`config.mk`:
```
export PLATFORM = asap7
export DESIGN_NAME = mul_div_unit
export DESIGN_NICKNAME = d
export VERILOG_FILES = /design/src/rtl/mul_div_unit.sv
export SDC_FILE = /design/constraint.sdc
export NUM_CORES = 1
export LEC_CHECK = 0
export CAP_MARGIN = 10
export CELL_PAD_IN_SITES_DETAIL_PLACEMENT = 2
export CELL_PAD_IN_SITES_GLOBAL_PLACEMENT = 2
export CORE_MARGIN = 1.2
export CORE_UTILIZATION = 46
export CORNER = BC
export DETAILED_ROUTE_END_ITERATION = 8
export DONT_BUFFER_PORTS = 1
export GPL_TIMING_DRIVEN = 0
export PLACE_DENSITY_LB_ADDON = 0.12
export SLEW_MARGIN = 10
export SYNTH_ARGS = -nofsm -noshare
export SYNTH_HDL_FRONTEND = slang
export SYNTH_SLANG_ARGS = --single-unit
```
`constraint.sdc`:
```
# times in ps, capacitances in fF
create_clock -name clk -period 1080 [get_ports clk]
set_input_delay 54 -clock clk [delete_from_list [all_inputs] [get_ports clk]]
set_output_delay 54 -clock clk [all_outputs]
set_load 0.5 [all_outputs]
```
`src/rtl/mul_div_unit.sv`:
```
// ============================================================================
// Module  : mul_div_unit
// Purpose : Iterative shift-add multiplier / restoring divider with HI/LO regs.
// Revision: 1.0 - initial release
// ============================================================================
`default_nettype none

module mul_div_unit #(
    parameter int WIDTH = 32
) (
    input  logic             clk,
    input  logic             rst_n,
    input  logic             start,
    input  logic [5:0]       funct,
    input  logic [WIDTH-1:0] in1,
    input  logic [WIDTH-1:0] in2,
    input  logic             flush,
    output logic             busy,
    output logic             done,
    output logic [WIDTH-1:0] hi,
    output logic [WIDTH-1:0] lo,
    output logic [WIDTH-1:0] out
);

    localparam logic [5:0] c_MFHI  = 6'h10;
    localparam logic [5:0] c_MTHI  = 6'h11;
    localparam logic [5:0] c_MFLO  = 6'h12;
    localparam logic [5:0] c_MTLO  = 6'h13;
    localparam logic [5:0] c_MULT  = 6'h18;
    localparam logic [5:0] c_MULTU = 6'h19;
    localparam logic [5:0] c_DIV   = 6'h1A;
    localparam logic [5:0] c_DIVU  = 6'h1B;

    localparam int            CW         = $clog2(WIDTH);
    localparam logic [CW-1:0] c_CNT_LAST = CW'(WIDTH - 1);
    localparam logic [CW-1:0] c_CNT_ONE  = CW'(1);

    typedef enum logic [1:0] {S_IDLE, S_MUL, S_DIV, S_FIX} state_t;

    state_t             state_q;
    logic [CW-1:0]      cnt_q;
    logic [WIDTH-1:0]   opa_q;     // multiplier / dividend-then-quotient shift register
    logic [WIDTH-1:0]   opb_q;     // multiplicand / divisor
    logic [2*WIDTH-1:0] acc_q;     // product accumulator; low half holds the remainder
    logic               neg_q;     // product or quotient sign
    logic               rneg_q;
    logic               dz_q;
    logic               is_div_q;
    logic               busy_q;
    logic               done_q;
    logic [WIDTH-1:0]   hi_q;
    logic [WIDTH-1:0]   lo_q;

    logic               is_signed;
    logic [WIDTH-1:0]   mag1, mag2;
    logic [WIDTH:0]     mul_sum_d;
    logic [2*WIDTH-1:0] mul_acc_d;
    logic [WIDTH:0]     div_shift_d;
    logic [WIDTH+1:0]   div_diff_d;
    logic               div_qbit_d;
    logic [WIDTH-1:0]   div_rem_d;
    logic [2*WIDTH-1:0] prod_fix_d;
    logic [WIDTH-1:0]   quo_fix_d, rem_fix_d;
    logic               w_unused;

    always_comb begin
        is_signed   = (funct == c_MULT) || (funct == c_DIV);
        mag1        = (is_signed && in1[WIDTH-1]) ? -in1 : in1;
        mag2        = (is_signed && in2[WIDTH-1]) ? -in2 : in2;

        mul_sum_d   = {1'b0, acc_q[2*WIDTH-1:WIDTH]} + {1'b0, (opa_q[0] ? opb_q : {WIDTH{1'b0}})};
        mul_acc_d   = {mul_sum_d, acc_q[WIDTH-1:1]};

        // The partial remainder is always below the divisor, so WIDTH+1 bits hold the shift.
        div_shift_d = {acc_q[WIDTH-1:0], opa_q[WIDTH-1]};
        div_diff_d  = {1'b0, div_shift_d} - {2'b00, opb_q};
        div_qbit_d  = ~div_diff_d[WIDTH+1];
        div_rem_d   = div_qbit_d ? div_diff_d[WIDTH-1:0] : div_shift_d[WIDTH-1:0];
        w_unused    = div_diff_d[WIDTH];

        prod_fix_d  = neg_q ? -acc_q : acc_q;
        // A zero divisor yields an all-ones quotient that must not be sign-corrected.
        quo_fix_d   = (neg_q && !dz_q) ? -opa_q : opa_q;
        rem_fix_d   = rneg_q ? -acc_q[WIDTH-1:0] : acc_q[WIDTH-1:0];
    end

    always_ff @(posedge clk or negedge rst_n) begin
        if (!rst_n) begin
            state_q  <= S_IDLE;
            cnt_q    <= '0;
            opa_q    <= '0;
            opb_q    <= '0;
            acc_q    <= '0;
            neg_q    <= 1'b0;
            rneg_q   <= 1'b0;
            dz_q     <= 1'b0;
            is_div_q <= 1'b0;
            busy_q   <= 1'b0;
            done_q   <= 1'b0;
            hi_q     <= '0;
            lo_q     <= '0;
        end else begin
            done_q <= 1'b0;
            case (state_q)
                S_IDLE: begin
                    if (start) begin
                        case (funct)
                            c_MULT, c_MULTU: begin
                                opa_q    <= mag2;
                                opb_q    <= mag1;
                                acc_q    <= '0;
                                cnt_q    <= '0;
                                neg_q    <= is_signed && (in1[WIDTH-1] ^ in2[WIDTH-1]);
                                rneg_q   <= 1'b0;
                                dz_q     <= 1'b0;
                                is_div_q <= 1'b0;
                                busy_q   <= 1'b1;
                                state_q  <= S_MUL;
                            end
                            c_DIV, c_DIVU: begin
                                opa_q    <= mag1;
                                opb_q    <= mag2;
                                acc_q    <= '0;
                                cnt_q    <= '0;
                                neg_q    <= is_signed && (in1[WIDTH-1] ^ in2[WIDTH-1]);
                                rneg_q   <= is_signed && in1[WIDTH-1];
                                dz_q     <= (in2 == '0);
                                is_div_q <= 1'b1;
                                busy_q   <= 1'b1;
                                state_q  <= S_DIV;
                            end
                            c_MTHI:  hi_q <= in1;
                            c_MTLO:  lo_q <= in1;
                            default: ;
                        endcase
                    end
                end
                S_MUL, S_DIV: begin
                    if (flush) begin
                        busy_q  <= 1'b0;
                        state_q <= S_IDLE;
                    end else begin
                        if (state_q == S_MUL) begin
                            acc_q <= mul_acc_d;
                            opa_q <= {1'b0, opa_q[WIDTH-1:1]};
                        end else begin
                            acc_q <= {{WIDTH{1'b0}}, div_rem_d};
                            opa_q <= {opa_q[WIDTH-2:0], div_qbit_d};
                        end
                        cnt_q <= cnt_q + c_CNT_ONE;
                        if (cnt_q == c_CNT_LAST) state_q <= S_FIX;
                    end
                end
                S_FIX: begin
                    busy_q  <= 1'b0;
                    state_q <= S_IDLE;
                    if (!flush) begin
                        done_q <= 1'b1;
                        if (is_div_q) begin
                            hi_q <= rem_fix_d;
                            lo_q <= quo_fix_d;
                        end else begin
                            hi_q <= prod_fix_d[2*WIDTH-1:WIDTH];
                            lo_q <= prod_fix_d[WIDTH-1:0];
                        end
                    end
                end
                default: begin
                    busy_q  <= 1'b0;
                    state_q <= S_IDLE;
                end
            endcase
        end
    end

    assign busy = busy_q;
    assign done = done_q;
    assign hi   = hi_q;
    assign lo   = lo_q;
    assign out  = (funct == c_MFHI) ? hi_q :
                  (funct == c_MFLO) ? lo_q : {WIDTH{1'b0}};

endmodule

`default_nettype wire
```
`asap7_excerpts/config.mk`:
```
# Excerpt of asap7/config.mk
# A value set with ?= is a default, which the design's own settings replace.
export DONT_USE_CELLS          = *x1p*_ASAP7* *xp*_ASAP7*
export DONT_USE_CELLS          += SDF* ICG*
export IO_PLACER_H             ?= M4
export IO_PLACER_V             ?= M5
export MIN_ROUTING_LAYER       ?= M2
export MIN_CLK_ROUTING_LAYER   ?= M4
export MAX_ROUTING_LAYER       ?= M7
```
`asap7_excerpts/tech.lef`:
```
# Excerpt of asap7/lef/asap7_tech_1x_201209.lef
LAYER M1
  TYPE ROUTING ;
  DIRECTION VERTICAL ;
  PITCH 0.036 ;
  WIDTH 0.018 ;
END M1
LAYER M2
  TYPE ROUTING ;
  DIRECTION HORIZONTAL ;
  WIDTH 0.018 ;
  PITCH 0.045 0.036 ;
END M2
LAYER M3
  TYPE ROUTING ;
  DIRECTION VERTICAL ;
  PITCH 0.036 ;
  WIDTH 0.018 ;
END M3
LAYER M4
  TYPE ROUTING ;
  DIRECTION HORIZONTAL ;
  PITCH 0.048 ;
  WIDTH 0.024 ;
END M4
LAYER M5
  TYPE ROUTING ;
  DIRECTION VERTICAL ;
  PITCH 0.048 ;
  WIDTH 0.024 ;
END M5
LAYER M6
  TYPE ROUTING ;
  DIRECTION HORIZONTAL ;
  PITCH 0.064 ;
  WIDTH 0.032 ;
END M6
LAYER M7
  TYPE ROUTING ;
  DIRECTION VERTICAL ;
  PITCH 0.064 ;
  WIDTH 0.032 ;
  TYPE ROUTING ;
  DIRECTION VERTICAL ;
END M7
# Excerpt of asap7/lef/asap7sc7p5t_28_R_1x_220121a.lef
SITE asap7sc7p5t
  CLASS CORE ;
  SIZE 0.054 BY 0.270 ;
END asap7sc7p5t
```
`asap7_excerpts/setRC.tcl`:
```
# Excerpt of asap7/setRC.tcl
# Resistance in kohm and capacitance in fF, per um of wire. Final timing uses extracted values instead.
set_layer_rc -layer M2 -resistance 4.62311E-02 -capacitance 1.84542E-01
set_layer_rc -layer M3 -resistance 3.63251E-02 -capacitance 1.53955E-01
set_layer_rc -layer M4 -resistance 2.03083E-02 -capacitance 1.89434E-01
set_layer_rc -layer M5 -resistance 1.93005E-02 -capacitance 1.71593E-01
set_layer_rc -layer M6 -resistance 1.18619E-02 -capacitance 1.76146E-01
set_layer_rc -layer M7 -resistance 1.25311E-02 -capacitance 1.47030E-01
set_wire_rc -signal -resistance 3.23151E-02 -capacitance 1.73323E-01
set_wire_rc -clock -resistance 5.13971E-02 -capacitance 1.44549E-01
```
`asap7_excerpts/cells.lib`:
```
/* Parts of the Liberty data used for synthesis and timing (excerpt, values as in the source). It
   holds, for a selection of cell families, the type with the most total area after synthesis of run
   1. Some cells of the worst setup path after layout of run 1 are included. Delay tables are given
   for some arcs of that path. Where several tables fit an arc's edges, the slowest sets its delay;
   tables that set no delay on this path are left out. Units and nominal conditions, the same in
   each file, are given once. Other cells, attributes and tables are omitted. */
/* asap7/lib/NLDM/asap7sc7p5t_AO_RVT_FF_nldm_211120.lib.gz */
library (asap7sc7p5t_AO_RVT_FF_nldm_211120) {
  delay_model : table_lookup;
  capacitive_load_unit (1,ff);
  leakage_power_unit : "1pW";
  time_unit : "1ps";
  voltage_unit : "1V";
  nom_temperature : 0;
  nom_voltage : 0.77;
  operating_conditions (PVT_0P77V_0C) {
    process : 1;
    temperature : 0;
    voltage : 0.77;
  }
  lu_table_template (delay_template_7x7_x1) {
    variable_1 : input_net_transition;
    variable_2 : total_output_net_capacitance;
  }
  cell (AO211x2_ASAP7_75t_R) {
    area : 0.23328;
    pin (Y) {
      direction : output;
      function : "(A1 * A2) + (B) + (C)";
      timing () {
        related_pin : "A1";
        timing_sense : positive_unate;
        timing_type : combinational;
        cell_rise (delay_template_7x7_x1) {
          index_1 ("5, 10, 20, 40, 80, 160, 320");
          index_2 ("1.44, 2.88, 5.76, 11.52, 23.04, 46.08, 92.16");
          values ( \
            "20.6643, 23.3756, 27.951, 36.0845, 51.555, 82.0846, 142.919", \
            "21.9543, 24.679, 29.2505, 37.3836, 52.8594, 83.3849, 144.219", \
            "24.9326, 27.627, 32.1979, 40.3299, 55.8024, 86.3276, 147.162", \
            "30.0757, 32.8025, 37.4103, 45.5674, 61.0224, 91.549, 152.391", \
            "37.5559, 40.2999, 44.9168, 53.1337, 68.7314, 99.3208, 160.133", \
            "48.0627, 51.0278, 55.7505, 63.9473, 79.4922, 110.321, 171.168", \
            "63.0897, 66.408, 71.4269, 79.835, 95.2807, 125.845, 187.06" \
          );
        }
      }
    }
    pin (A1) {
      direction : input;
      capacitance : 0.99904;
    }
    pin (A2) {
      direction : input;
      capacitance : 0.946684;
    }
    pin (B) {
      direction : input;
      capacitance : 0.903784;
    }
    pin (C) {
      direction : input;
      capacitance : 0.944065;
    }
  }
  cell (AO21x1_ASAP7_75t_R) {
    area : 0.08748;
    leakage_power () {
      value : 82.0151;
    }
    pin (Y) {
      direction : output;
      function : "(A1 * A2) + (B)";
    }
    pin (A1) {
      direction : input;
      capacitance : 0.620008;
    }
    pin (A2) {
      direction : input;
      capacitance : 0.634173;
    }
    pin (B) {
      direction : input;
      capacitance : 0.634463;
    }
  }
}
/* asap7/lib/NLDM/asap7sc7p5t_INVBUF_RVT_FF_nldm_220122.lib.gz */
library (asap7sc7p5t_INVBUF_RVT_FF_nldm_211120) {
  cell (BUFx2_ASAP7_75t_R) {
    area : 0.0729;
    leakage_power () {
      value : 86.9786;
    }
    pin (Y) {
      direction : output;
      function : "A";
    }
    pin (A) {
      direction : input;
      capacitance : 0.577042;
    }
  }
}
/* asap7/lib/NLDM/asap7sc7p5t_OA_RVT_FF_nldm_211120.lib.gz */
library (asap7sc7p5t_OA_RVT_FF_nldm_211120) {
  lu_table_template (delay_template_7x7_x1) {
    variable_1 : input_net_transition;
    variable_2 : total_output_net_capacitance;
  }
  cell (OAI21x1_ASAP7_75t_R) {
    area : 0.11664;
    pin (Y) {
      direction : output;
      function : "(!A1 * !A2) + (!B)";
      timing () {
        related_pin : "B";
        timing_sense : negative_unate;
        timing_type : combinational;
        when : "(!A1 * A2)";
        cell_rise (delay_template_7x7_x1) {
          index_1 ("5, 10, 20, 40, 80, 160, 320");
          index_2 ("0.72, 1.44, 2.88, 5.76, 11.52, 23.04, 46.08");
          values ( \
            "4.5153, 5.54415, 7.57303, 11.4357, 19.1459, 34.3898, 64.7947", \
            "5.77036, 7.0775, 9.24196, 13.1404, 20.8487, 36.113, 66.6582", \
            "7.50921, 9.28714, 12.1151, 16.6274, 24.3531, 39.5391, 69.91", \
            "9.86958, 12.2873, 16.1448, 22.1334, 31.2917, 46.626, 77.0045", \
            "13.2078, 16.3835, 21.5228, 29.6533, 41.9807, 60.5372, 91.1939", \
            "17.9193, 22.0923, 29.0096, 39.9201, 56.6237, 81.5074, 118.539", \
            "24.5461, 30.0234, 39.1347, 53.7712, 76.0547, 110.118, 159.793" \
          );
        }
      }
    }
    pin (A1) {
      direction : input;
      capacitance : 1.23921;
    }
    pin (A2) {
      direction : input;
      capacitance : 1.07892;
    }
    pin (B) {
      direction : input;
      capacitance : 1.37889;
    }
  }
}
/* asap7/lib/NLDM/asap7sc7p5t_SIMPLE_RVT_FF_nldm_211120.lib.gz */
library (asap7sc7p5t_SIMPLE_RVT_FF_nldm_250407) {
  lu_table_template (delay_template_7x7) {
    variable_1 : input_net_transition;
    variable_2 : total_output_net_capacitance;
  }
  cell (AND2x2_ASAP7_75t_R) {
    area : 0.08748;
    cell_leakage_power : 91.3895;
    leakage_power () {
      value : 91.3895;
    }
    pin (Y) {
      direction : output;
      function : "(A * B)";
    }
    pin (A) {
      direction : input;
      capacitance : 0.565527;
    }
    pin (B) {
      direction : input;
      capacitance : 0.577011;
    }
  }
  cell (OR4x1_ASAP7_75t_R) {
    area : 0.10206;
    pin (Y) {
      direction : output;
      function : "(A) + (B) + (C) + (D)";
      timing () {
        related_pin : "D";
        timing_sense : positive_unate;
        timing_type : combinational;
        cell_fall (delay_template_7x7) {
          index_1 ("5, 10, 20, 40, 80, 160, 320");
          index_2 ("0.72, 1.44, 2.88, 5.76, 11.52, 23.04, 46.08");
          values ( \
            "25.4774, 28.3551, 33.0621, 40.9857, 55.1036, 82.0395, 135.341", \
            "26.2724, 29.148, 33.85, 41.7729, 55.8902, 82.8226, 136.125", \
            "27.7786, 30.6621, 35.3639, 43.2724, 57.4055, 84.3501, 137.654", \
            "30.1552, 33.0999, 37.8695, 45.8455, 59.9948, 86.9274, 140.229", \
            "33.5614, 36.5843, 41.473, 49.6212, 63.9987, 91.0379, 144.367", \
            "39.403, 42.5948, 47.7187, 56.1561, 70.6351, 97.8213, 151.307", \
            "50.4451, 53.9127, 59.4377, 68.282, 83.3181, 110.779, 164.325" \
          );
        }
      }
    }
    pin (A) {
      direction : input;
      capacitance : 0.65693;
    }
    pin (B) {
      direction : input;
      capacitance : 0.613645;
    }
    pin (C) {
      direction : input;
      capacitance : 0.612334;
    }
    pin (D) {
      direction : input;
      capacitance : 0.630443;
    }
  }
  cell (XNOR2x2_ASAP7_75t_R) {
    area : 0.16038;
    cell_leakage_power : 154.365;
    leakage_power () {
      value : 154.365;
    }
    pin (Y) {
      direction : output;
      function : "(A * B) + (!A * !B)";
    }
    pin (A) {
      direction : input;
      capacitance : 1.08224;
    }
    pin (B) {
      direction : input;
      capacitance : 1.01434;
    }
  }
}
/* asap7/lib/NLDM/asap7sc7p5t_SEQ_RVT_FF_nldm_220123.lib */
library (asap7sc7p5t_SEQ_RVT_FF_nldm_220123) {
  cell (DFFASRHQNx1_ASAP7_75t_R) {
    area : 0.37908;
    leakage_power () {
      value : 190.671;
    }
    pin (QN) {
      direction : output;
      function : "IQN";
    }
    pin (CLK) {
      direction : input;
      capacitance : 0.503152;
    }
    pin (D) {
      direction : input;
      capacitance : 0.623429;
    }
    pin (RESETN) {
      direction : input;
      capacitance : 0.802909;
    }
    pin (SETN) {
      direction : input;
      capacitance : 1.16446;
    }
    ff (IQN,IQNN) {
      clear : "!SETN";
      clocked_on : "CLK";
      next_state : "!D";
      preset : "!RESETN";
    }
  }
}
```
---- Word-level counts from Yosys, hierarchy flattened ----
Cells that the tools add are included.
word-level totals
  flip-flop bits (word level) ............. 205
  bits of input ports ..................... 74
  word-level logic and storage cells ...... 115
cells by class
  add/subtract/negate cells ............... 8
  eq/ne operators ......................... 21
  mux-type cells .......................... 48
  bitwise operators ....................... 2
  reduce and logical (&&, ||, !) cells .... 23
operators with widths
  cell                                                                    number
  32-bit 2-to-1 mux                                                       19
  64-bit 2-to-1 mux                                                       5
  32-bit case mux with 2 select lines                                     5
  32-bit negator                                                          4
  64-bit case mux with 2 select lines                                     1
  64-bit negator                                                          1
  6-bit by 5-bit equality test with 1-bit output (second input constant)  8
  33-bit by 32-bit subtractor with 34-bit output                          1
  32-bit by 32-bit adder with 33-bit output                               1
  32-bit zero test                                                        1
  4-bit AND reduction                                                     4
  5-bit 2-to-1 mux                                                        3
  3-bit AND reduction                                                     4
  2-bit inequality test (second input constant)                           5
  5-bit case mux with 2 select lines                                      1
  2-bit 2-to-1 mux                                                        3
  1-bit case mux with 2 select lines                                      3
  2-bit case mux with 3 select lines                                      1
  2-bit nonzero test                                                      3
  2-bit OR reduction                                                      3
  5-bit by 1-bit adder with 5-bit output (second input constant)          1
  5-bit equality test (second input constant)                             1
  1-bit 2-to-1 mux                                                        5
  2-bit equality test (second input constant)                             2
  other kinds (13)                                                        17

---- Depth between registers and ports, before layout ----
Gate-level depths: netlist of run 1.
  depth after elaboration ................. 7
  depth in mapped cells ................... 18
  depth with buffers taken out ............ 13

---- Least setup slack after synthesis of run 1 ----
OpenSTA, ideal clock, no wires.
  kind .................................... reg-to-reg
  start ................................... reg opa_q[0]
  end ..................................... reg acc_q[59]
  setup time .............................. 14.9 ps
  arrival ................................. 464.0 ps
  data required time ...................... 1065.1 ps
  slack ................................... 601.1 ps
  stages on the path, launching flop included .. 19
  path buffers ............................ 6
  path through ............................ DFFASRHQNx1 > BUFx2 > BUFx2 > BUFx2 > BUFx2 > BUFx2 > BUFx2 > OR3x1 > FAx1 > INVx1 > OR4x1 > OAI21x1 > OA211x2 > OA22x2 > AO211x2 > AO21x1 > AO21x1 > XOR2x2 > AO32x1
between the ends
  cells in the longest elaborated chain, start to end .. 5
ends and longest elaborated chain
  what                                       line  text
  start: declaration                         42    logic [WIDTH-1:0] opa_q;
  start signal: assignment                   109   opa_q <= mag2;
  start signal: assignment                   121   opa_q <= mag1;
  start signal: assignment                   145   opa_q <= {1'b0, opa_q[WIDTH-1:1]};
  32-bit 2-to-1 mux                          71    mul_sum_d = {1'b0, acc_q[2*WIDTH-1:WIDTH]} + {1'b0, (opa_q[0] ? opb_q : {WIDTH{1'b0}})};
  32-bit by 32-bit adder with 33-bit output  71
  64-bit 2-to-1 mux                          143   if (state_q == S_MUL) begin
  64-bit 2-to-1 mux                          139   if (flush) begin
  64-bit case mux with 2 select lines        104   case (state_q)
  end signal: assignment                     144   acc_q <= mul_acc_d;
  end signal: assignment                     147   acc_q <= {{WIDTH{1'b0}}, div_rem_d};
  end: declaration                           44    logic [2*WIDTH-1:0] acc_q;
Every way passes these cells. The select of a mux whose other input is x is not followed.
A chain may end at the register's enable or synchronous reset.

---- Final worst setup path of run 1 ----
Ends and elaborated chain as after synthesis.

---- Use of the excerpt's cells after synthesis of run 1 ----
cells by type
  cell type         number  total area (µm²)
  DFFASRHQNx1       205     77.711
  XNOR2x2           211     33.840
  AO21x1            299     26.157
  AND2x2            178     15.571
  BUFx2             212     15.455
  OAI21x1           62      7.232
  OR4x1             11      1.123
  AO211x2           4       0.933
  other types (41)  1341    137.169
  all cells         2523    315.190

---- Slew, load and delay along the final worst setup path of run 1 ----
Extracted parasitics: loads include the wires, and delays are computed at the effective capacitance, not at the whole load.
start of the path
  kind .................................... reg-to-reg
  clock arrival at the launching flip-flop .. 67.4 ps
arc by arc
  cell type    arc      edges       wire delay to the input (ps)  slew at the input (ps)  fanout  load capacitance (fF)  arc delay (ps)  arrival at the output (ps)
  DFFASRHQNx1  CLK->QN  rise->fall  0.0                           13.7                    1       0.70                   39.0            106.4
  BUFx2        A->Y     fall->fall  0.1                           14.0                    9       11.88                  27.0            133.5
  BUFx2        A->Y     fall->fall  5.5                           39.2                    10      11.90                  35.6            174.6
  BUFx2        A->Y     fall->fall  0.7                           35.1                    10      14.16                  35.3            210.6
  BUFx2        A->Y     fall->fall  3.8                           43.8                    10      16.62                  40.5            254.9
  BUFx2        A->Y     fall->fall  4.0                           50.3                    10      17.02                  43.5            302.5
  BUFx2        A->Y     fall->fall  1.2                           48.8                    10      16.58                  40.9            344.5
  OR3x1        C->Y     fall->fall  2.7                           49.8                    2       4.33                   36.5            383.8
  FAx1         B->CON   fall->rise  0.2                           27.9                    4       3.87                   38.1            422.2
  INVx1        A->Y     rise->fall  0.6                           60.0                    2       1.45                   14.8            437.5
  OR4x1        D->Y     fall->fall  0.1                           19.2                    1       1.60                   31.0            468.6
  OAI21x1      B->Y     fall->rise  0.2                           15.1                    2       1.57                   8.4             477.2
  OA211x2      A2->Y    rise->rise  0.2                           15.1                    2       1.79                   22.2            499.6
  OA22x2       A1->Y    rise->rise  0.3                           11.4                    4       4.66                   23.3            523.2
  AO211x2      A1->Y    rise->rise  1.2                           19.3                    4       3.83                   28.6            553.0
  AO21x1       A1->Y    rise->rise  0.9                           17.3                    3       3.15                   21.1            575.0
  AO21x1       A2->Y    rise->rise  0.5                           22.3                    1       1.24                   17.9            593.4
  XOR2x2       B->Y     rise->rise  0.1                           11.0                    1       0.77                   24.5            618.0
  AO32x1       A3->Y    rise->rise  0.1                           6.9                     1       0.77                   17.5            635.6
end of the path
  arrival ................................. 635.7 ps
  data required time ...................... 1129.8 ps
  slack ................................... 494.2 ps

==> impl_metrics.py, run 1 <==
metrics = {
    "worst_setup_path": {
        "reg2reg_to": "acc_q[59]",
        "max_stage_delay_ps": 44,
        "startpoint": "opa_q[0]",
        "reg2reg_slack_ps": 494,
        "path_class": "reg -> reg",
        "cp-end-kind": "flop",
        "path_max_fanout": 10,
        "rr_startpoint": "opa_q[0]",
        "cp_top_family": "buffers and inverters",
        "cp-start-kind": "flop",
        "cp_common_cell": "BUFx2",
        "crit_chain": "BUFx2, BUFx2, BUFx2, BUFx2, BUFx2, BUFx2, OR3x1, FAx1, INVx1, OR4x1, OAI21x1, OA211x2, OA22x2, AO211x2, AO21x1, AO21x1, XOR2x2, AO32x1",
        "cp_slowest_cell": "BUFx2",
        "arrival_ps": 636,
        "critical_path_buf_inv_count": 7,
        "critPathRequiredTime_ps": 1130,
        "r2r_cells": 18,
    },
    "layout": {
        "fillerInstances": 4723,
        "layout.nets": 2843,
        "multi_input_area_um2": 212.5,
        "layout_common_cells": "AO21x1, BUFx2, XNOR2x2",
        "finalInstanceArea_um2": 339.2,
        "antennaDiodeCount": 0,
        "seqCellArea_um2": 77.71,
        "final_cells": 3016,
        "drive_gt1_share_pct": 40.58,
        "syn_to_final_growth_pct": 7.633,
        "layout_commonest_cell": "AO21x1",
    },
    "sta": {
        "tns_ps": 0,
        "worst_slack_ps": 494.2,
        "whs_ps": 4.097,
        "fin_crit_ps": 585.8,
        "finalClockSkew_ps": 9.219,
        "slew_headroom_pct": 8.096,
        "drv_slew": 0,
        "tightest_slew_ps": 294.1,
        "grt_setup_unrepaired": "no",
        "fin_crit_sh_pct": 54.24,
        "hold_viol": 0,
        "max_freq_ghz": 1.707,
        "setup_viol": 0,
    },
    "clock_network": {
        "h-tree-depth": 1,
        "cts-root-buf": "BUFx8",
        "clock_path_buffers": 3,
        "cts_setup_buffers": 0,
        "cts_inserted_buffers": 15,
        "holdBufCountCts": 22,
        "clkLatencyLatePin_ps": 69,
        "cts_sinks": 205,
        "cts_tree": "built",
        "clk_pin_slew_ps": 18,
    },
    "synthesis": {
        "synthArstFlopShare_pct": 100.0,
        "ys_types": 49,
        "syn_inst": 2523,
        "ys_warn_count": 1,
        "ys_seq_area_share_pct": 24.66,
        "synthFlopType": "DFFASRHQNx1",
        "syn_area_um2": 315.2,
        "yosys_register_bits": 205,
        "syn_area_per_cell_um2": 0.1249,
    },
    "power_and_ir_drop": {
        "p_comb_share_pct": 67.4,
        "powerDensity_nw_per_um2": 6431,
        "clkPwrFrac_pct": 12.0,
        "peakVddDrop_uv": 2095,
        "netSwitchingPower_w": 0.0009753,
        "p_int_w": 0.001206,
        "swShare_pct": 44.70,
        "seq_power_share_pct": 20.6,
        "leakagePower_nw": 218.6,
    },
    "routing": {
        "wl_m3_um": 6036,
        "drt-initial-drc-count": 712,
        "ant_nets": 0,
        "vias": 28096,
        "avgRoutedWirePerCell_um": 4.172,
        "drt-m2-wl_um": 4257,
        "drc": 0,
        "dr_wl_m4_um": 1854,
        "top_layer_used": "M6",
        "vias_per_cell": 9.316,
        "drt-total-wl_um": 12580,
        "drt_first_pass_iters": 6,
    },
    "floorplan": {
        "start_util_pct": 46.62,
        "fp.coreArea_um2": 676.0,
        "die_w_um": 28.58,
        "rows": 96,
        "die-area_um2": 816.6,
        "io-pin-count": 172,
        "chipHeight_um": 28.58,
    },
    "placement": {
        "dp_hpwl_um": 10110,
        "io_buffers": 0,
        "place_inst": 2968,
        "place_ws_ps": 505.0,
        "placedInstanceArea_um2": 331.1,
        "gp_congestion": 0.6614,
    },
    "status": {
        "outcome": "complete, no violations",
    },
    "grt": {
        "grt_pass1_vias": 24692,
        "track_usage_pct": 17.70,
        "grt_pass1_wl_um": 17320,
        "grt_max_degree": 89,
        "overflow": 0,
    },
    "job": {
        "maxCapViolCount": 0,
    },
    "hold_path": {
        "hold_path_class": "in -> async",
    },
}
==> registers in the layout, summed over array words and instances, names as in the netlist <==
| name | flops |
|---|---|
| acc_q | 64 |
| hi | 32 |
| lo | 32 |
| opa_q | 32 |
| opb_q | 32 |
| cnt_q | 5 |
| state_q | 2 |
| busy | 1 |
| done | 1 |
| dz_q | 1 |
| is_div_q | 1 |
| neg_q | 1 |
| rneg_q | 1 |
==> worst max-delay path by stage <==
stage / end / slack [ps] / cells past startpoint
after floorplan: acc_q[59] / 601 / 18
after CTS: acc_q[59] / 500 / 18
after detailed placement: acc_q[59] / 505 / 18
final: acc_q[59] / 494 / 18
after global placement: acc_q[59] / 510 / 18
after global routing: acc_q[59] / 474 / 18
==> synthesized netlist by cell type (17+ instances only) <==
master | count | area [um^2]
AO21x1 | 299 | 26.16
BUFx2 | 212 | 15.45
XNOR2x2 | 211 | 33.84
DFFASRHQNx1 | 205 | 77.71
AND2x2 | 178 | 15.57
INVx1 | 178 | 7.786
OA21x2 | 128 | 13.06
AND3x1 | 116 | 10.15
OR3x1 | 116 | 10.15
NAND2x1 | 115 | 10.06
OA211x2 | 112 | 13.06
NOR2x1 | 94 | 8.223
XOR2x2 | 63 | 10.10
OAI21x1 | 62 | 7.232
OR2x2 | 55 | 4.811
AOI21x1 | 43 | 5.016
AND4x1 | 37 | 3.776
AO221x1 | 37 | 5.395
OAI22x1 | 37 | 5.395
MAJx2 | 34 | 4.461
OA222x2 | 34 | 5.949
AO32x1 | 31 | 3.616
AND5x1 | 17 | 1.983
==> area by class of cell <==
| class | instances | area share, % |
|---|---|---|
| flip-flops and latches | 205 | 22.91 |
| plain buffers | 227 | 5.028 |
| clock buffers | 21 | 1.590 |
| inverters | 179 | 2.312 |
| repair buffers | 23 | 0.5974 |
| well taps | 241 | 2.072 |
| multi-input cells | 1911 | 62.65 |
| tie cells | 205 | 2.643 |
| clock inverters | 4 | 0.2020 |
==> metrics by stage <==
step                      util [%]  power (W)
final                        50.18   0.002182
after global placement       48.98   0.001864
after global routing         50.18   0.002230
after CTS                    50.13   0.002154
after detailed placement     48.98   0.001888
after floorplan                  -   0.001658
==> per-layer routing <==
layer / vias up / GRT usage [%]
M1: 9194 / -
M2: 16174 / 39.84
M3: 2442 / 36.43
M4: 276 / 6.309
M5: 10 / 3.619
M6: 0 / 0
M7: - / 0
==> kinds of logic after synthesis <==
family | after synthesis | share of synthesized area (%)
DFF | 205 | 24.66
other | 1 | 0.01388
AOI/OAI and AO/OA | 840 | 29.99
xor gates and xnor gates | 277 | 14.11
buffers and inverters | 406 | 7.901
adders and majority gates | 36 | 1.545
and+or+nand+nor | 758 | 21.78
==> power groups by stage <==
stage               Clock (W)  Combinational [W]  Sequential, W
finish               0.000262            0.00147       0.000450
global route         0.000271            0.00151       0.000452
CTS                  0.000262            0.00145       0.000446
detailed placement          0            0.00144       0.000452
global placement            0            0.00142       0.000448
floorplan                   0            0.00123       0.000427
==> worst register-to-register path, stage delays in order (launching register included) <==
cell	delay [ps]
DFFASRHQNx1	39
BUFx2	27
BUFx2	41
BUFx2	36
BUFx2	44
BUFx2	48
BUFx2	42
OR3x1	39
FAx1	38
INVx1	15
OR4x1	31
OAI21x1	9
OA211x2	22
OA22x2	24
AO211x2	30
AO21x1	22
AO21x1	18
XOR2x2	25
AO32x1	18
Note: power is estimated with default switching activity, not from simulation.
==> inputs of run 2 (changes only) <==
--- a/config.mk
+++ b/config.mk
@@ -9,7 +9,7 @@
 export CELL_PAD_IN_SITES_DETAIL_PLACEMENT = 2
 export CELL_PAD_IN_SITES_GLOBAL_PLACEMENT = 2
 export CORE_MARGIN = 1.2
-export CORE_UTILIZATION = 46
+export CORE_UTILIZATION = 43
 export CORNER = BC
 export DETAILED_ROUTE_END_ITERATION = 8
 export DONT_BUFFER_PORTS = 1
==> constraint.sdc (replaced) <==
# times in ps, capacitances in fF
create_clock -name clk -period 600 [get_ports clk]
set_input_delay 30 -clock clk [delete_from_list [all_inputs] [get_ports clk]]
set_output_delay 30 -clock clk [all_outputs]
set_load 0.5 [all_outputs]
==> impl_metrics.py, run 2 (synthesis gave the netlist of run 1 again) <==
metrics = {
    "status": {
        "outcome": "complete, no violations",
    },
    "clock_network": {
        "clk_pin_slew_ps": 15,
        "clkLatencyLatePin_ps": 71,
        "cts_inserted_buffers": 15,
        "cts_sinks": 205,
        "cts_tree": "built",
        "cts-root-buf": "BUFx8",
        "clock_path_buffers": 3,
        "h-tree-depth": 1,
    },
    "sta": {
        "fin_crit_sh_pct": 95.72,
        "fin_crit_ps": 574.3,
        "setup_viol": 0,
        "tns_ps": 0,
        "max_freq_ghz": 1.741,
        "worst_slack_ps": 25.65,
        "drv_slew": 0,
        "finalClockSkew_ps": 8.823,
        "tightest_slew_ps": 211.1,
        "grt_setup_unrepaired": "no",
        "hold_viol": 0,
        "slew_headroom_pct": 34.03,
    },
    "layout": {
        "layout_common_cells": "BUFx2, AO21x1, XNOR2x2",
        "drive_gt1_share_pct": 43.16,
        "layout.nets": 2968,
        "seqCellArea_um2": 77.71,
        "largest_reg_flops": 64,
        "antennaDiodeCount": 0,
        "multi_input_area_um2": 212.5,
        "syn_to_final_growth_pct": 10.68,
        "layout_commonest_cell": "BUFx2",
        "top_register": "acc_q",
        "fillerInstances": 4999,
    },
    "power_and_ir_drop": {
        "finalPower_w": 0.003972,
        "netSwitchingPower_w": 0.001786,
        "leakagePower_nw": 225.1,
        "clkPwrFrac_pct": 12.0,
        "swShare_pct": 44.96,
        "seq_power_share_pct": 20.4,
        "powerDensity_nw_per_um2": 11390,
        "peakVddDrop_uv": 4999,
        "p_int_w": 0.002186,
        "p_comb_share_pct": 67.6,
    },
    "grt": {
        "track_usage_pct": 17.57,
        "grt_pass1_vias": 25392,
        "overflow": 0,
        "grt_max_degree": 189,
        "grt_pass1_wl_um": 18040,
    },
    "routing": {
        "drt_first_pass_iters": 4,
        "vias_per_cell": 9.292,
        "ant_nets": 0,
        "avgRoutedWirePerCell_um": 4.217,
        "drt-total-wl_um": 13280,
        "drt-initial-drc-count": 818,
        "vias": 29262,
        "drc": 0,
    },
    "worst_setup_path": {
        "crit_chain": "BUFx2, BUFx2, BUFx2, BUFx2, BUFx2, OR3x1, FAx1, INVx1, OR4x1, OAI21x1, OA211x2, OA22x2, AO211x2, AO21x1, AO21x1, XOR2x2, AO32x1",
        "r2r_cells": 17,
        "cp-end-kind": "flop",
        "max_stage_delay_ps": 49,
        "arrival_ps": 626,
        "cp-start-kind": "flop",
        "path_max_fanout": 19,
        "path_class": "reg -> reg",
        "cp_common_cell": "BUFx2",
        "critPathRequiredTime_ps": 651,
        "cp_slowest_cell": "BUFx2",
    },
    "placement": {
        "io_buffers": 0,
        "gp_congestion": 0.6549,
        "place_ws_ps": 22.42,
        "dp_hpwl_um": 10300,
    },
    "floorplan": {
        "rows": 99,
        "chipHeight_um": 29.47,
        "io-pin-count": 172,
        "die-area_um2": 868.7,
        "fp.coreArea_um2": 721.7,
        "start_util_pct": 43.67,
        "die_w_um": 29.47,
    },
    "job": {
        "maxCapViolCount": 0,
    },
    "hold_path": {
        "hold_path_class": "in -> reg",
        "hold_depth": 4,
    },
}
## run 2: cell types whose count changed in the layout (fill, tap and decap cells not counted)
cell | previous run | this run
BUFx2 | 235 | 357
BUFx12 | 3 | 2
INVx4 | 1 | 0
BUFx8 | 5 | 6
INVx5 | 1 | 2
BUFx16f | 13 | 14
INVx3 | 0 | 3
## run 2: through the flow
stage / area [um^2] / cells / hold WS [ps] / util [%]
floorplan: 324.1 / 2727 / 13.10 / -
global placement: 331.3 / 2975 / 22.70 / 45.91
CTS: 348.1 / 3146 / 0.001277 / 48.24
finish: 348.8 / 3149 / 3.850 / 48.34
global route: 348.8 / 3149 / 0.4427 / 48.34
detailed placement: 331.3 / 2975 / 23.97 / 45.91
## run 2: final timing paths
| kind | start | to | slack (ps) |
|---|---|---|---|
| worst max-delay path | opa_q[0] | acc_q[59] | 26 |
| worst min-delay path | in1[0] | opa_q[0] | 4 |
| worst max register to register | opa_q[0] | acc_q[59] | 26 |
| worst min register to register | hi[3] | hi[3] | 41 |
| max in group asynchronous | rst_n | acc_q[23] | 402 |
| min in group asynchronous | rst_n | lo[10] | 14 |
## run 2: routing by layer
layer	share of wire (%)	global-route usage [%]	vias to the layer above	routed length, um
M3	48	36.47	2507	6431
M1	-	-	9446	-
M4	14	5.366	258	1855
M7	0.0075	0	-	1
M6	0.045	0	2	6
M2	35	40.57	17038	4620
M5	2.7	3.112	11	363
## run 2: repair_timing
| item | CTS | global route |
|---|---|---|
| setup buffers | 0 | 0 |
| hold endpoints to repair | 325 | 13 |
| endpoints found under the setup margin | 0 | 1 |
| hold buffers | 145 | 2 |
## run 2: area by class of cell
cell class,instances,area share (%)
tie,205,2.570
tap,248,2.073
timing repair buffer,149,3.285
inverter,179,2.249
sequential,205,22.28
buffer,226,4.869
clock buffer,19,1.488
clock inverter,7,0.2633
multi-input combinational,1911,60.93
## run 2: critical path, delay by kind of cell, from the launching register on
kind	cells	cell delay (ps)
AOI/OAI and AO/OA	7	139
DFF	1	39
buffers and inverters	6	210
and+or+nand+nor	2	67
xor gates and xnor gates	1	25
adders and majority gates	1	38
## run 2: power groups by stage
stage               combinational [W]  clock, W  sequential (W)
global route                  0.00275  0.000492        0.000813
CTS                           0.00265  0.000477        0.000803
detailed placement            0.00260         0        0.000813
global placement              0.00256         0        0.000808
finish                        0.00269  0.000476        0.000810
floorplan                     0.00222         0        0.000769
==> inputs of run 3 (changes only) <==
--- a/config.mk
+++ b/config.mk
@@ -9,7 +9,7 @@
 export CELL_PAD_IN_SITES_DETAIL_PLACEMENT = 2
 export CELL_PAD_IN_SITES_GLOBAL_PLACEMENT = 2
 export CORE_MARGIN = 1.2
-export CORE_UTILIZATION = 43
+export CORE_UTILIZATION = 40
 export CORNER = BC
 export DETAILED_ROUTE_END_ITERATION = 8
 export DONT_BUFFER_PORTS = 1
==> impl_metrics.py, run 3 (synthesis gave the netlist of run 1 again) <==
metrics = {
    "status": {
        "outcome": "complete, no violations",
    },
    "grt": {
        "busiest_layer": "M2",
        "grt_use_m3_pct": 34.34,
        "overflow": 0,
        "grt_pass1_vias": 25293,
        "grt_max_degree": 202,
        "track_usage_pct": 16.70,
        "grt_use_m4_pct": 5.782,
        "grt_pass1_wl_um": 18210,
        "grt_use_m2_pct": 38.03,
    },
    "worst_setup_path": {
        "max_stage_delay_ps": 50,
        "cp_slowest_cell": "BUFx2",
        "cp_common_cell": "BUFx2",
        "critPathRequiredTime_ps": 650,
        "cp-start-kind": "flop",
        "arrival_ps": 614,
        "path_class": "reg -> reg",
        "cp-end-kind": "flop",
        "path_max_fanout": 19,
        "cp_top_family": "buffers and inverters",
        "crit_chain": "BUFx2, BUFx2, BUFx2, BUFx2, BUFx2, OR3x1, FAx1, INVx1, OR4x1, OAI21x1, OA211x2, OA22x2, AO211x2, AO21x1, AO21x1, XOR2x2, AO32x1",
        "critical_path_buf_inv_count": 6,
    },
    "sta": {
        "slew_headroom_pct": 22.27,
        "hold_viol": 0,
        "tns_ps": 0,
        "finalClockSkew_ps": 9.669,
        "fin_crit_sh_pct": 94.09,
        "grt_setup_unrepaired": "no",
        "max_freq_ghz": 1.771,
        "whs_ps": 1.805,
        "setup_viol": 0,
        "fin_crit_ps": 564.6,
        "tightest_slew_ps": 248.7,
        "drv_slew": 0,
    },
    "clock_network": {
        "cts-root-buf": "BUFx8",
        "cts_sinks": 205,
        "cts_inserted_buffers": 15,
        "cts_setup_buffers": 0,
        "clock_path_buffers": 3,
        "cts_tree": "built",
        "h-tree-depth": 1,
        "clk_pin_slew_ps": 15,
        "clkLatencyLatePin_ps": 70,
    },
    "layout": {
        "largest_reg_flops": 64,
        "drive_gt1_share_pct": 43.26,
        "fillerInstances": 5216,
        "layout_commonest_cell": "BUFx2",
        "antennaDiodeCount": 0,
        "finalInstanceArea_um2": 349.6,
        "layout.nets": 2974,
        "top_register": "acc_q",
        "syn_to_final_growth_pct": 10.93,
        "layout_common_cells": "BUFx2, AO21x1, XNOR2x2",
    },
    "hold_path": {
        "hold_path_class": "in -> reg",
    },
    "placement": {
        "dp_hpwl_um": 10470,
        "placedInstanceArea_um2": 331.6,
        "io_buffers": 0,
        "gp_congestion": 0.6613,
    },
    "routing": {
        "drc": 0,
        "vias_per_cell": 9.109,
        "drt-total-wl_um": 13430,
        "ant_nets": 0,
        "vias": 28822,
        "drt-initial-drc-count": 683,
        "avgRoutedWirePerCell_um": 4.244,
        "drt_first_pass_iters": 9,
    },
    "floorplan": {
        "fp.coreArea_um2": 779.4,
        "chipHeight_um": 30.47,
        "die-area_um2": 928.4,
        "die_w_um": 30.47,
        "io-pin-count": 172,
        "rows": 103,
        "start_util_pct": 40.44,
    },
    "power_and_ir_drop": {
        "peakVddDrop_uv": 4020,
        "leakagePower_nw": 225.3,
        "powerDensity_nw_per_um2": 11350,
    },
    "job": {
        "maxCapViolCount": 0,
    },
}
run 3: cell types whose count changed in the layout (fill, tap and decap cells not counted):
| cell | before | now |
|---|---|---|
| BUFx2 | 357 | 363 |
| INVx3 | 3 | 1 |
| BUFx12 | 2 | 1 |
| CKINVDCx6p67 | 1 | 2 |
| INVx4 | 0 | 1 |
run 3: timing repair:
| action | CTS | global route |
|---|---|---|
| endpoints found under the hold margin | 323 | 8 |
| hold buffers | 151 | 2 |
| setup endpoints to repair | 0 | 3 |
run 3: area by class of cell:
type	count	area [um^2]	area share (%)
Clock buffer	18	4.957	1.418
Tie cell	205	8.967	2.565
Tap cell	258	7.523	2.152
Multi-Input combinational cell	1911	212.5	60.79
Timing Repair Buffer	155	11.90	3.403
Buffer	226	16.99	4.858
Inverter	179	7.844	2.244
Clock inverter	7	1.210	0.3461
Sequential cell	205	77.71	22.23
run 3: report_power, final:
part	internal (W)	total [W]	switching, W
Combinational	0.00129	0.00269	0.00140
Clock	0.000242	0.000466	0.000224
Sequential	0.000645	0.000811	0.000166
run 3: path summary, 6_finish.rpt:
| check | from | to | cells after the start | slack, ps |
|---|---|---|---|---|
| max | opa_q[0] | acc_q[59] | 17 | 35 |
| min | flush | acc_q[1] | 3 | 2 |
| max reg2reg | opa_q[0] | acc_q[59] | 17 | 35 |
| min reg2reg | hi[3] | hi[3] | 1 | 40 |
| max in group asynchronous | rst_n | opa_q[7] | 6 | 434 |
| min in group asynchronous | rst_n | hi[29] | 4 | 12 |
run 3: through the flow:
stage	power (W)	utilization [%]	instances	setup slack, ps
2_1_floorplan	0.002984	-	2727	121.1
3_3_place_gp	0.003380	42.55	2985	24.80
3_5_place_dp	0.003414	42.55	2985	17.91
4_1_cts	0.003927	44.77	3161	8.869
5_1_grt	0.004061	44.86	3164	0.7165
6_report	0.003969	44.86	3164	35.44
run 3: tightest hold or removal path, cell delays in order:
cell,delay [ps]
INVx1,11
AND3x1,20
AO222x2,20
run 3: per-layer routing:
layer	routed length [um]	part of all wire, %
M7	0	0
M6	5	0.037
M5	386	2.9
M4	1773	13
M3	6444	48
M2	4819	36
